`src/rtl/ir_sensor_emulator_pkg.sv`:
```
// ir_pkg: shared types and constants for the IR sensor emulator.
//   - ir_state_t    : emulator FSM state encoding
//   - IR_*_DEF      : default timing parameters
//   - IR_CNT_W      : width of internal counters and the measurement counter
//   - IR_FE_PERIOD  : measurement period of the IR front-end, in clk cycles
package ir_pkg;

    typedef enum logic [1:0] {
        IR_IDLE   = 2'd0,
        IR_CHARGE = 2'd1,
        IR_DECAY  = 2'd2,
        IR_DONE   = 2'd3
    } ir_state_t;

    localparam int IR_MIN_CHARGE_DEF      = 65;
    localparam int IR_CYCLES_PER_UNIT_DEF = 8;
    localparam int IR_CNT_W               = 16;
    localparam int IR_FE_PERIOD           = 32750;

endpackage

```
`src/rtl/ir_sensor_emulator_if.sv`:
```
// ir_sensor_emulator_if: sensor-line bundle between the IR front-end side
// (master) and the emulator (slave).
//   charge_i, dist_we_i, dist_i                : master -> slave
//   ir_o, ir_oe, busy, meas_done, short_err,
//   abort, meas_count                          : slave -> master
interface ir_sensor_emulator_if #(
    parameter int CNT_W = ir_pkg::IR_CNT_W
);
    logic             charge_i;
    logic             dist_we_i;
    logic [7:0]       dist_i;
    logic             ir_o;
    logic             ir_oe;
    logic             busy;
    logic             meas_done;
    logic             short_err;
    logic             abort;
    logic [CNT_W-1:0] meas_count;

    modport master (
        output charge_i, dist_we_i, dist_i,
        input  ir_o, ir_oe, busy, meas_done, short_err, abort, meas_count
    );

    modport slave (
        input  charge_i, dist_we_i, dist_i,
        output ir_o, ir_oe, busy, meas_done, short_err, abort, meas_count
    );
endinterface

```
`src/rtl/ir_sensor_emulator_pulse_timer.sv`:
```
// ir_pulse_timer: loadable down-counter used to time the decay pulse.
//   clk, rst    : clock, synchronous active-high reset
//   i_load      : load i_load_val (has priority over i_en)
//   i_load_val  : value to load
//   i_en        : decrement by one, holding at zero
//   o_last      : count is 1, i.e. the current cycle is the final one
module ir_pulse_timer #(
    parameter int CNT_W = 16
) (
    input  logic             clk,
    input  logic             rst,
    input  logic             i_load,
    input  logic [CNT_W-1:0] i_load_val,
    input  logic             i_en,
    output logic             o_last
);

    logic [CNT_W-1:0] r_cnt;

    always_ff @(posedge clk) begin
        if (rst) begin
            r_cnt <= '0;
        end else if (i_load) begin
            r_cnt <= i_load_val;
        end else if (i_en && (r_cnt != '0)) begin
            r_cnt <= r_cnt - 1'b1;
        end
    end

    assign o_last = (r_cnt == CNT_W'(1));

endmodule

```
`src/rtl/ir_sensor_emulator.sv`:
```
// ir_sensor_emulator: answers the host's charge drive on the sensor line with
// a high pulse whose width is dist_q * CYCLES_PER_UNIT clk cycles.
//   clk, rst : clock, synchronous active-high reset
//   bus      : ir_sensor_emulator_if.slave (charge input, distance write,
//              emulated line level/enable, status pulses, measurement count)
//
// state  | meaning
// IDLE   | line released, waiting for host charge drive
// CHARGE | host is driving; counting charge length
// DECAY  | emulator drives the line high for W cycles
// DONE   | one cycle, line driven low, measurement reported
module ir_sensor_emulator
    import ir_pkg::*;
#(
    parameter int MIN_CHARGE      = IR_MIN_CHARGE_DEF,
    parameter int CYCLES_PER_UNIT = IR_CYCLES_PER_UNIT_DEF,
    parameter int CNT_W           = IR_CNT_W
) (
    input logic                 clk,
    input logic                 rst,
    ir_sensor_emulator_if.slave bus
);

    localparam logic [CNT_W-1:0] MIN_CHARGE_C = CNT_W'(MIN_CHARGE);
    localparam logic [CNT_W-1:0] CPU_C        = CNT_W'(CYCLES_PER_UNIT);

    ir_state_t        r_state;
    logic [7:0]       r_dist_q;
    logic [CNT_W-1:0] r_charge_cnt;
    logic [CNT_W-1:0] r_meas_count;
    logic             r_ir_o;
    logic             r_ir_oe;
    logic             r_busy;
    logic             r_meas_done;
    logic             r_short_err;
    logic             r_abort;

    logic [CNT_W-1:0] w_width;
    logic             w_charge_ok;
    logic             w_tmr_load;
    logic             w_tmr_en;
    logic             w_last;

    assign w_width     = CNT_W'(r_dist_q) * CPU_C;
    assign w_charge_ok = (r_charge_cnt >= MIN_CHARGE_C);
    // The timer samples dist_q only here, so later writes never disturb a
    // pulse already in flight.
    assign w_tmr_load  = (r_state == IR_CHARGE) && !bus.charge_i && w_charge_ok
                         && (w_width != '0);
    assign w_tmr_en    = (r_state == IR_DECAY);

    ir_pulse_timer #(.CNT_W(CNT_W)) u_timer (
        .clk        (clk),
        .rst        (rst),
        .i_load     (w_tmr_load),
        .i_load_val (w_width),
        .i_en       (w_tmr_en),
        .o_last     (w_last)
    );

    always_ff @(posedge clk) begin
        if (rst) begin
            r_state      <= IR_IDLE;
            r_dist_q     <= '0;
            r_charge_cnt <= '0;
            r_meas_count <= '0;
            r_ir_o       <= 1'b0;
            r_ir_oe      <= 1'b0;
            r_busy       <= 1'b0;
            r_meas_done  <= 1'b0;
            r_short_err  <= 1'b0;
            r_abort      <= 1'b0;
        end else begin
            r_meas_done <= 1'b0;
            r_short_err <= 1'b0;
            r_abort     <= 1'b0;

            if (bus.dist_we_i) begin
                r_dist_q <= bus.dist_i;
            end

            case (r_state)
                IR_IDLE: begin
                    r_ir_o  <= 1'b0;
                    r_ir_oe <= 1'b0;
                    if (bus.charge_i) begin
                        r_state      <= IR_CHARGE;
                        r_charge_cnt <= CNT_W'(1);
                        r_busy       <= 1'b1;
                    end else begin
                        r_busy <= 1'b0;
                    end
                end

                IR_CHARGE: begin
                    if (bus.charge_i) begin
                        if (r_charge_cnt != '1) begin
                            r_charge_cnt <= r_charge_cnt + 1'b1;
                        end
                    end else if (w_charge_ok) begin
                        if (w_width != '0) begin
                            r_state <= IR_DECAY;
                            r_ir_o  <= 1'b1;
                            r_ir_oe <= 1'b1;
                        end else begin
                            // Zero distance: skip the pulse, report at once.
                            r_state      <= IR_DONE;
                            r_ir_o       <= 1'b0;
                            r_ir_oe      <= 1'b1;
                            r_meas_done  <= 1'b1;
                            r_meas_count <= r_meas_count + 1'b1;
                        end
                    end else begin
                        r_state     <= IR_IDLE;
                        r_short_err <= 1'b1;
                        r_busy      <= 1'b0;
                    end
                end

                IR_DECAY: begin
                    // Host drive wins over the final pulse cycle.
                    if (bus.charge_i) begin
                        r_state      <= IR_CHARGE;
                        r_charge_cnt <= CNT_W'(1);
                        r_abort      <= 1'b1;
                        r_ir_o       <= 1'b0;
                        r_ir_oe      <= 1'b0;
                    end else if (w_last) begin
                        r_state      <= IR_DONE;
                        r_ir_o       <= 1'b0;
                        r_ir_oe      <= 1'b1;
                        r_meas_done  <= 1'b1;
                        r_meas_count <= r_meas_count + 1'b1;
                    end
                end

                IR_DONE: begin
                    r_ir_o  <= 1'b0;
                    r_ir_oe <= 1'b0;
                    if (bus.charge_i) begin
                        r_state      <= IR_CHARGE;
                        r_charge_cnt <= CNT_W'(1);
                        r_busy       <= 1'b1;
                    end else begin
                        r_state <= IR_IDLE;
                        r_busy  <= 1'b0;
                    end
                end

                default: begin
                    r_state <= IR_IDLE;
                    r_ir_o  <= 1'b0;
                    r_ir_oe <= 1'b0;
                    r_busy  <= 1'b0;
                end
            endcase
        end
    end

    assign bus.ir_o       = r_ir_o;
    assign bus.ir_oe      = r_ir_oe;
    assign bus.busy       = r_busy;
    assign bus.meas_done  = r_meas_done;
    assign bus.short_err  = r_short_err;
    assign bus.abort      = r_abort;
    assign bus.meas_count = r_meas_count;

endmodule

```
`src/flat_wrapper.sv`:
```
// flat-port wrapper written by rule: the top's interface ports become plain ports
module ir_sensor_emulator_flat import ir_pkg::*;
#(
    parameter int MIN_CHARGE      = IR_MIN_CHARGE_DEF,
    parameter int CYCLES_PER_UNIT = IR_CYCLES_PER_UNIT_DEF,
    parameter int CNT_W           = IR_CNT_W
)
  (clk, rst, bus_charge_i, bus_dist_we_i, bus_dist_i, bus_ir_o, bus_ir_oe, bus_busy, bus_meas_done, bus_short_err, bus_abort, bus_meas_count);
  ir_sensor_emulator_if #(.CNT_W(CNT_W)) bus_i ();
  input logic clk;
  input logic rst;
  input wire logic [$bits(bus_i.charge_i)-1:0] bus_charge_i;
  input wire logic [$bits(bus_i.dist_we_i)-1:0] bus_dist_we_i;
  input wire logic [$bits(bus_i.dist_i)-1:0] bus_dist_i;
  output wire logic [$bits(bus_i.ir_o)-1:0] bus_ir_o;
  output wire logic [$bits(bus_i.ir_oe)-1:0] bus_ir_oe;
  output wire logic [$bits(bus_i.busy)-1:0] bus_busy;
  output wire logic [$bits(bus_i.meas_done)-1:0] bus_meas_done;
  output wire logic [$bits(bus_i.short_err)-1:0] bus_short_err;
  output wire logic [$bits(bus_i.abort)-1:0] bus_abort;
  output wire logic [$bits(bus_i.meas_count)-1:0] bus_meas_count;
  assign bus_i.charge_i = bus_charge_i;
  assign bus_i.dist_we_i = bus_dist_we_i;
  assign bus_i.dist_i = bus_dist_i;
  assign bus_ir_o = bus_i.ir_o;
  assign bus_ir_oe = bus_i.ir_oe;
  assign bus_busy = bus_i.busy;
  assign bus_meas_done = bus_i.meas_done;
  assign bus_short_err = bus_i.short_err;
  assign bus_abort = bus_i.abort;
  assign bus_meas_count = bus_i.meas_count;
  ir_sensor_emulator #(.MIN_CHARGE(MIN_CHARGE), .CYCLES_PER_UNIT(CYCLES_PER_UNIT), .CNT_W(CNT_W)) u_core (.clk(clk), .rst(rst), .bus(bus_i));
endmodule
```
`config.mk`:
```
export PLATFORM = asap7
export DESIGN_NAME = ir_sensor_emulator_flat
export DESIGN_NICKNAME = d
export VERILOG_FILES = /design/src/rtl/ir_sensor_emulator_pkg.sv /design/src/rtl/ir_sensor_emulator_if.sv /design/src/rtl/ir_sensor_emulator_pulse_timer.sv /design/src/rtl/ir_sensor_emulator.sv /design/src/flat_wrapper.sv
export SDC_FILE = /design/constraint.sdc
export NUM_CORES = 1
export LEC_CHECK = 0
export BUFFER_PORTS_ARGS = -buffer_cell BUFx4_ASAP7_75t_R
export CORE_UTILIZATION = 45
export CORNER = TC
export DETAILED_ROUTE_END_ITERATION = 8
export PLACE_DENSITY = 0.71
export SYNTH_ARGS = -nofsm -noshare
export SYNTH_HDL_FRONTEND = slang
export SYNTH_SLANG_ARGS = --single-unit
```
`constraint.sdc`:
```
# times in ps, capacitances in fF
create_clock -name clk -period 450 [get_ports clk]
set_input_delay 90 -clock clk [delete_from_list [all_inputs] [get_ports clk]]
set_output_delay 90 -clock clk [all_outputs]
set_load 3 [all_outputs]
```
==> results of run 1 <==
## synth_stat cells
master | count | area share [%]
AND2x2 | 21 | 3.8
AND2x4 | 1 | 0.30
AND3x1 | 20 | 3.6
AND3x2 | 2 | 0.42
AND4x1 | 15 | 3.1
AND4x2 | 1 | 0.24
AND5x1 | 2 | 0.48
AO21x1 | 20 | 3.6
AO221x1 | 1 | 0.30
AO32x1 | 3 | 0.72
AOI211x1 | 4 | 1.4
AOI21x1 | 14 | 3.4
AOI221x1 | 3 | 1.3
BUFx2 | 13 | 1.9
BUFx6f | 2 | 0.60
DFFHQNx1 | 64 | 38
INVx1 | 42 | 3.8
INVx3 | 1 | 0.15
NAND2x1 | 23 | 4.1
NAND2x2 | 1 | 0.30
NAND3x1 | 1 | 0.33
NOR2x1 | 14 | 2.5
NOR3x1 | 1 | 0.33
OA211x2 | 13 | 3.1
OA21x2 | 20 | 4.2
OA31x2 | 1 | 0.45
OAI21x1 | 15 | 3.6
OR2x2 | 7 | 1.3
OR2x4 | 1 | 0.24
OR3x1 | 30 | 5.4
OR4x1 | 10 | 2.1
OR4x2 | 1 | 0.24
OR5x1 | 4 | 0.96
XNOR2x1 | 1 | 0.36
XNOR2x2 | 9 | 3.0
## worst register-to-register path: cells and delay by family, from the launching register on
kind	cells	stage delay, ps
buffers and inverters	1	35
AO/OA/AOI/OAI	1	12
flip-flops	1	77
AND/OR/NAND/NOR	4	212
## logic make-up (layout without fill, tap and decap cells)
group / count (synthesis) / after routing / share of synthesized area [%]
xor gates and xnor gates: 10 / 10 / 3.33
AOI/OAI and AO/OA: 94 / 94 / 22.0
and+or+nand+nor: 155 / 155 / 29.8
DFF: 64 / 64 / 38.4
buffers and inverters: 58 / 93 / 6.48
## path summary, 6_finish.rpt
check,cells after the start,endpoint
worst max-delay path,6,u_core.u_timer.r_cnt[4]
worst min-delay path,2,u_core.r_state[1]
worst min register to register,2,u_core.u_timer.r_cnt[15]
worst max register to register,6,u_core.u_timer.r_cnt[4]
## cell type report
class / count / area, sq um
clock buffers: 15 / 1.44
clock inverters: 1 / 0.0729
fillers: 584 / 51.7
inverters: 43 / 1.91
multi-input cells: 259 / 26.8
flip-flops and latches: 64 / 18.7
well taps: 76 / 2.22
repair buffers: 34 / 3.51
## state kept, by name, summed over array words and instances (netlist names), 2 cells and up
register               cells
u_core.r_state             2
u_core.bus.meas_count     16
u_core.r_charge_cnt       16
u_core.r_dist_q            8
u_core.u_timer.r_cnt      16
## metal layers
metal,GRT usage [%],vias up
M7,0,-
M6,0,0
M5,2.91,0
M4,3.00,28
M3,14.4,152
M2,16.4,1886
M1,-,1399
## power groups by stage
stage               combinational [mW]  clock (mW)  sequential (mW)
global placement                0.0319           0            0.181
CTS                             0.0324       0.113            0.174
finish                          0.0323       0.111            0.174
floorplan                       0.0268           0            0.181
detailed placement              0.0323           0            0.181
global route                    0.0339       0.118            0.174
## through the flow
| step | setup WS (ps) | area, sq um | utilization [%] | cells |
|---|---|---|---|---|
| after floorplan | 116 | 48.6 | - | 381 |
| after global placement | 103 | 53.1 | 49.9 | 476 |
| after detailed placement | 99.5 | 53.1 | 49.9 | 476 |
| after CTS | 97.0 | 54.6 | 51.4 | 492 |
| after global routing | 87.3 | 54.6 | 51.4 | 492 |
| final | 97.2 | 54.6 | 51.4 | 492 |
==> metrics.txt, run 1 <==
status=finished, final reports clean; fmax=2830 MHz; Syn Nets=393; vias per cell=7.04; #FFs+latches synth=64; Clock Latency Late Sink=65 ps; Setup TNS Final=0 ps; clk root buf=BUFx2; grt ovf=0; Clock Power Share=35.0%; first-pass GRT wire length=1480 microns; crit path max fanout=17; sw power=81.0 uW; die area=154 sq um; number of detailed-route iterations in the first pass=3; fin nets=423; I/O Buffers=33; clk sinks=64; synth unique cells=35; critical path's slowest cell=DFFHQNx1; sequential area share after synthesis=38.4%; FF-to-FF setup slack=97 ps; DRC=0; first-iteration detailed-routing DRC count=71; Global Route Usage Sum=7.45%; max incr delay on CP=77 ps; DRT Wirelength=891 microns; cts repair resizes=0; uppermost layer routed=M5; Worst Path Required=498 ps; YS warnings=1; static leakage=52.7 nW; Post-DP HPWL=633 microns; crit path buf inv count=1; clock tree buffer depth=2; maxcap violations=0; Setup crit start=u_core.r_state[0]; share of cells above drive strength 1=31.0%; internal power=236 uW; Clock Pin Slew Worst Setup and Hold Paths=33 ps; most frequent cells in the layout=64 x DFFHQNx1, 42 x INVx1, 33 x BUFx4, 30 x OR3x1, 23 x NAND2x1; Core Area=106 sq um; Net Sw Frac=25.5%; final setup violation count=0; Vias=3465; number of top-level pins=34; critical setup path kind=flop to flop; # Post-CTS Setup Buffers=0; cell count after synthesis=381; Post-CTS Hold Fix Bufs=0; number of global-route vias before repair=3306; hold_ws=53.4 ps; RSZ-0062 raised after global routing=no; Reg2Reg Launch Point=u_core.r_state[0]; Worst path top cell family by delay=simple AND/OR/NAND/NOR gates; largest net degree at the start of global routing=24; die extent in x=12.4 microns; P&R area growth vs syn=12.4%; Initial Util=45.7%; clk_skew=6.41 ps; max-slew violations=0; DR WL M3=428 microns; die span in y=12.4 microns; average wire per standard cell=1.81 microns; Final Hold Vio Count=0; worst slew pin tran=158 ps; Hold Path Class=input pin to flop; Critical Path End Type=flop; Critical Path Source Type=flop; commonest non-fill, non-tap cell in the layout=DFFHQNx1; overall power=317 uW; routability cong.=0.519; crit path cell chain=INVx1 > AND2x4 > AND4x2 > NOR2x1 > OR3x1 > AOI21x1; sequential share of power=54.8%; Routed Antenna Nets=0; syn avg cell area=0.128 sq um; FP Rows=38; Num CTS Buffers=9; HP Start=bus_charge_i; fin crit share=78.4%; WL M2=362 microns; slew margin rel.=50.6%; DR WL M4=71 microns; Final min period=353 ps; Mapped Area=48.6 sq um; H-tree depth=3; PD cells=5800 mW/mm^2; Logic pwr share=10.2%; Max VDD drop=0.00247 V; Antenna diodes=0; Arrival @ worst endpoint=400 ps; TritonCTS clock tree=built
No activity file was read; power rests on OpenSTA's default activity.
==> inputs of run 2 (changes only) <==
==> constraint.sdc (replaced) <==
# times in ps, capacitances in fF
create_clock -name clk -period 355 [get_ports clk]
set_input_delay 71 -clock clk [delete_from_list [all_inputs] [get_ports clk]]
set_output_delay 71 -clock clk [all_outputs]
set_load 3 [all_outputs]
==> run 2 against run 1 <==
Net effect:
- design area increased by 1.6%
- total power increased by 23%
- sequential power rose by 26%
- critical path type unchanged
==> metrics.txt, run 2 (same netlist as run 1, synthesis figures left out) <==
status=finished, final reports clean; average wire per standard cell=1.71 microns (-5.6%); RSZ-0062 raised after global routing=no; share of cells above drive strength 1=33.1% (+2.1 points); FF-to-FF setup slack=12 ps (-86 ps); FP Rows=38 (unchanged); crit path buf inv count=0 (-1); # Post-CTS Setup Buffers=0 (unchanged); Routed Antenna Nets=0 (unchanged); cts repair resizes=0 (unchanged); number of global-route vias before repair=3315 (+0.27%); H-tree depth=3 (unchanged); die extent in x=12.4 microns (unchanged); crit path max fanout=6 (-11); TritonCTS clock tree=built; Antenna diodes=0 (unchanged); critical path's slowest cell=OR5x1; fin crit share=96.7% (+18 points); maxcap violations=0 (unchanged); sequential share of power=56.4% (+1.6 points); final setup violation count=0 (unchanged); worst slew pin tran=125 ps (-32.9 ps); Clock Power Share=32.8% (-2.2 points); critical setup path kind=flop to flop; Reg2Reg Depth=6 (unchanged); Logic pwr share=10.8% (+0.6 points); Clock Pin Slew Worst Setup and Hold Paths=35 ps (+2 ps); Vias=3490 (+0.72%); Worst path top cell family by delay=simple AND/OR/NAND/NOR gates; number of detailed-route iterations in the first pass=4 (+1); Final Hold Vio Count=0 (unchanged); Critical Path Source Type=flop; fill count=558 (-4.5%); Final WS setup=11.6 ps (-85.6 ps); WL M2=357 microns (-1.4%); Setup TNS Final=0 ps (unchanged); Worst Path Required=407 ps (-90 ps); die span in y=12.4 microns (unchanged); DRT Wirelength=863 microns (-3.1%); number of top-level pins=34 (unchanged); P&R area growth vs syn=14.2%; vias per cell=6.91 (-1.9%); Num CTS Buffers=9 (unchanged); overall power=389 uW (+23%); die area=154 sq um (unchanged); Hold EP=u_core.r_state[1]; Critical Path End Type=flop; first-pass GRT wire length=1450 microns (-1.6%); hold path cells=2 (unchanged); commonest non-fill, non-tap cell in the layout=DFFHQNx1; clk_skew=6.33 ps (-0.0848 ps); DR WL M3=414 microns (-3.3%); Arrival @ worst endpoint=396 ps (-5 ps); Reg2Reg Launch Point=u_core.bus.meas_count[4]; slew margin rel.=60.9% (+10 points); clk sinks=64 (unchanged); fmax=2910 MHz (+2.7%); static leakage=54.7 nW (+3.8%); first-iteration detailed-routing DRC count=58 (-18%); I/O Buffers=33 (unchanged); crit path cell chain=OR4x1 > OR5x1 > OR4x1 > OR5x1 > OAI21x1 > AND3x2; Net Sw Frac=28.1% (+2.5 points); pre-CTS WS=16.0 ps (-83.5 ps); DRC=0 (unchanged); Post-CTS Hold Fix Bufs=0 (unchanged); hold_ws=31.2 ps (-22.2 ps); Final min period=343 ps (-9.39 ps); Post-DP HPWL=634 microns (+0.19%); fin nets=436 (+3.1%); most frequent cells in the layout=64 x DFFHQNx1, 42 x INVx1, 33 x BUFx4, 30 x OR3x1, 23 x NAND2x1; internal power=280 uW (+19%); routability cong.=0.510 (-1.9%); PD cells=7010 mW/mm^2 (+21%); Initial Util=45.7% (unchanged); Core Area=106 sq um (unchanged); DR WL M4=62 microns (-13%); largest net degree at the start of global routing=21 (-13%); max incr delay on CP=70 ps (-7 ps); HP Start=bus_charge_i; sw power=109 uW (+35%); Max VDD drop=0.00222 V (-9.9%); clk root buf=BUFx2; FF-to-FF End=u_core.bus.meas_count[15]; Hold Path Class=input pin to flop; max-slew violations=0 (unchanged); grt ovf=0 (unchanged); clock tree buffer depth=2 (unchanged); Clock Latency Late Sink=65 ps (about the same); Global Route Usage Sum=7.26% (-0.18 points)
==> run 2: cell types whose count changed in the layout (fill, tap and decap cells not counted), sizes merged <==
cell / previous run / this run
BUF: 49 / 59
INV: 44 / 47
==> run 2: how the worst max path moves through the flow <==
stage,cells after the start,start,endpoint
6_report,6,u_core.bus.meas_count[4],u_core.bus.meas_count[15]
5_1_grt,6,u_core.bus.meas_count[4],u_core.bus.meas_count[15]
4_1_cts,6,u_core.bus.meas_count[4],u_core.bus.meas_count[15]
3_5_place_dp,6,u_core.bus.meas_count[4],u_core.bus.meas_count[15]
3_3_place_gp,6,u_core.bus.meas_count[4],u_core.bus.meas_count[15]
2_1_floorplan,7,u_core.bus.meas_count[2],u_core.bus.meas_count[15]
==> run 2: worst reg2reg max path: stages (launching register included) <==
cell and delay [ps]:
DFFHQNx1 62, OR4x1 45, OR5x1 55, OR4x1 47, OR5x1 70, OAI21x1 22, AND3x2 30
==> run 2: cell type report <==
| cell class | instances | area, sq um | share of cell area [%] |
|---|---|---|---|
| timing repair buffer | 47 | 4.59 | 8.27 |
| sequential | 64 | 18.7 | 33.6 |
| tap | 76 | 2.22 | 3.99 |
| clock buffer | 12 | 1.01 | 1.81 |
| multi-input combinational | 259 | 26.8 | 48.3 |
| clock inverter | 4 | 0.321 | 0.578 |
| inverter | 43 | 1.91 | 3.44 |
==> run 2: power by group through the flow <==
stage	Sequential, mW	Clock, mW	Combinational [mW]
CTS	0.220	0.129	0.0421
detailed placement	0.229	0	0.0419
global route	0.220	0.136	0.0441
finish	0.220	0.128	0.0419
floorplan	0.229	0	0.0340
global placement	0.229	0	0.0416
==> run 2: per-layer routing <==
layer	track usage, %	part of all wire [%]	up-vias
M7	0	0	-
M6	0	0	0
M5	2.72	3.2	0
M4	2.50	7.2	31
M3	14.0	48	150
M2	16.5	41	1884
M1	-	-	1425
==> run 2: through the flow <==
stage	cell area (sq um)	util, %	std cells
floorplan	48.6	-	381
finish	55.5	52.2	505
CTS	55.5	52.2	505
global placement	54.2	50.9	489
global route	55.5	52.2	505
detailed placement	54.2	50.9	489
==> inputs of run 3 (changes only) <==
--- a/config.mk
+++ b/config.mk
@@ -6,10 +6,14 @@
 export NUM_CORES = 1
 export LEC_CHECK = 0
 export BUFFER_PORTS_ARGS = -buffer_cell BUFx4_ASAP7_75t_R
-export CORE_UTILIZATION = 45
+export CAP_MARGIN = 20
+export CELL_PAD_IN_SITES_DETAIL_PLACEMENT = 2
+export CELL_PAD_IN_SITES_GLOBAL_PLACEMENT = 2
+export CORE_ASPECT_RATIO = 1.75
+export CORE_UTILIZATION = 39
 export CORNER = TC
 export DETAILED_ROUTE_END_ITERATION = 8
-export PLACE_DENSITY = 0.71
+export PLACE_DENSITY = 0.87
 export SYNTH_ARGS = -nofsm -noshare
 export SYNTH_HDL_FRONTEND = slang
 export SYNTH_SLANG_ARGS = --single-unit
==> run 3 against run 2 <==
Net effect:
- sequential power hardly changed
- global-route usage grew 1.1 points
- critical path depth unchanged
- design area is 4.0% higher
- wire length up 33%
- combinational power is 4.8% higher
- core utilization shrank 4.9 points
- first-iteration DRC count shrank 5.2%
==> metrics.txt, run 3 (same netlist as run 1, synthesis figures left out) <==
largest net degree at the start of global routing=25 (+19%); maxcap violations=0 (unchanged); DRC=0 (unchanged); PD cells=8440 mW/mm^2 (+20%); number of global-route vias before repair=3797 (+15%); crit path buf inv count=0 (unchanged); Max VDD drop=0.00244 V (+9.8%); die extent in x=10.4 microns (-16%); share of cells above drive strength 1=33.3% (+0.16 points); overall power=488 uW (+25%); Setup TNS Final=0 ps (unchanged); die area=175 sq um (+14%); first-pass GRT wire length=1850 microns (+28%); register area=18.7 sq um (unchanged); final setup violation count=0 (unchanged); max incr delay on CP=71 ps (about the same); Global Route Usage Sum=8.32% (+1.1 points); clk sinks=64 (unchanged); cts repair resizes=0 (unchanged); clk root buf=BUFx4; Post-DP HPWL=840 microns (+32%); P&R area growth vs syn=18.8%; fin nets=437 (+0.23%); Hold Path Class=input pin to flop; Core Area=122 sq um (+15%); crit path cell chain=OR4x1 > OR5x1 > OR4x1 > OR5x1 > OAI21x1 > AND3x2; Reg2Reg Depth=6 (unchanged); pre-CTS WS=14.1 ps (-1.94 ps); clk_skew=4.39 ps (-1.94 ps); number of detailed-route iterations in the first pass=2 (-2); H-tree depth=3 (unchanged); max-slew violations=0 (unchanged); hold_ws=44.8 ps (+13.6 ps); critical setup path kind=flop to flop; FP Rows=54 (+42%); fin crit share=96.0% (-0.70 points); Final min period=341 ps (-2.49 ps); clock tree buffer depth=2 (unchanged); die span in y=16.8 microns (+35%); Post-CTS Hold Fix Bufs=0 (unchanged); Critical Path Source Type=flop; fill count=798 (+43%); routability cong.=0.547 (+7.3%); TritonCTS clock tree=built; most frequent cells in the layout=64 x DFFHQNx1, 42 x INVx1, 42 x BUFx4, 30 x OR3x1, 23 x NAND2x1; Clock Latency Late Sink=63 ps (-2 ps); number of top-level pins=34 (unchanged); grt ovf=0 (unchanged); DRT Wirelength=1150 microns (+33%); Initial Util=39.8% (-5.9 points); WP depth=6 (unchanged); hold path cells=2 (unchanged); vias per cell=6.63 (-4.1%); Worst path top cell family by delay=simple AND/OR/NAND/NOR gates; I/O Buffers=33 (unchanged); slew margin rel.=60.2% (-0.66 points); Num CTS Buffers=9 (unchanged); Worst Path Required=408 ps (about the same); critical path's slowest cell=OR5x1; average wire per standard cell=2.13 microns (+25%); commonest non-fill, non-tap cell in the layout=DFFHQNx1; multi-input logic area=26.8 sq um (unchanged); Arrival @ worst endpoint=394 ps (-2 ps); Final Hold Vio Count=0 (unchanged); worst slew pin tran=127 ps (+2.13 ps); Final WS setup=14.1 ps (+2.49 ps); Critical Path End Type=flop; static leakage=57.0 nW (+4.2%); status=finished, final reports clean; # Post-CTS Setup Buffers=0 (unchanged); Clock Pin Slew Worst Setup and Hold Paths=24 ps (-11 ps); Routed Antenna Nets=0 (unchanged); first-iteration detailed-routing DRC count=55 (-5.2%); Vias=3567 (+2.2%); fmax=2930 MHz (+0.73%); RSZ-0062 raised after global routing=no; Antenna diodes=0 (unchanged); crit path max fanout=6 (unchanged)
[run 3: changes by cell type in the layout (fill, tap and decap cells not counted)]
cell    change
INVx5       -1
BUFx10      +3
BUFx4       +9
INVx3       -2
BUFx4f      -3
BUFx2       -8
BUFx24      +2
BUFx3       +1
[run 3: path summary, 6_finish.rpt]
| path | start | end | slack [ps] |
|---|---|---|---|
| max reg2reg | u_core.bus.meas_count[4] | u_core.bus.meas_count[15] | 14 |
| min | bus_dist_i[4] | u_core.r_dist_q[4] | 45 |
| min reg2reg | u_core.u_timer.r_cnt[15] | u_core.u_timer.r_cnt[15] | 64 |
| max | u_core.bus.meas_count[4] | u_core.bus.meas_count[15] | 14 |
[run 3: routing by layer]
layer | track usage [%] | vias to the layer above | wire (microns)
M1 | - | 1426 | -
M2 | 14.0 | 2017 | 381
M3 | 20.9 | 88 | 694
M4 | 1.91 | 36 | 33
M5 | 2.84 | 0 | 37
M6 | 0 | 0 | 0
M7 | 0 | - | 0
[run 3: cell type report]
type,instances,share of cell area (%)
Sequential cell,64,32.3
Multi-Input combinational cell,259,46.4
Inverter,43,3.31
Clock buffer,15,4.29
Clock inverter,1,0.126
Tap cell,108,5.45
Timing Repair Buffer,48,8.10
[run 3: power by group]
group	internal, mW	total, mW	switching [mW]
Sequential	0.216	0.220	0.00404
Combinational	0.0189	0.0439	0.0250
Clock	0.140	0.223	0.0829
Total	0.376	0.488	0.112
[run 3: metrics by stage]
stage / cells / utilization, % / instance area (sq um)
finish: 538 / 47.3 / 57.8
global route: 538 / 47.3 / 57.8
CTS: 538 / 47.3 / 57.8
detailed placement: 522 / 45.2 / 55.2
global placement: 522 / 45.2 / 55.2
floorplan: 381 / - / 48.6
[run 3: worst register-to-register path, stage by stage, from the launching register on]
cell and delay (ps):
DFFHQNx1 60, OR4x1 45, OR5x1 56, OR4x1 47, OR5x1 71, OAI21x1 22
AND3x2 30
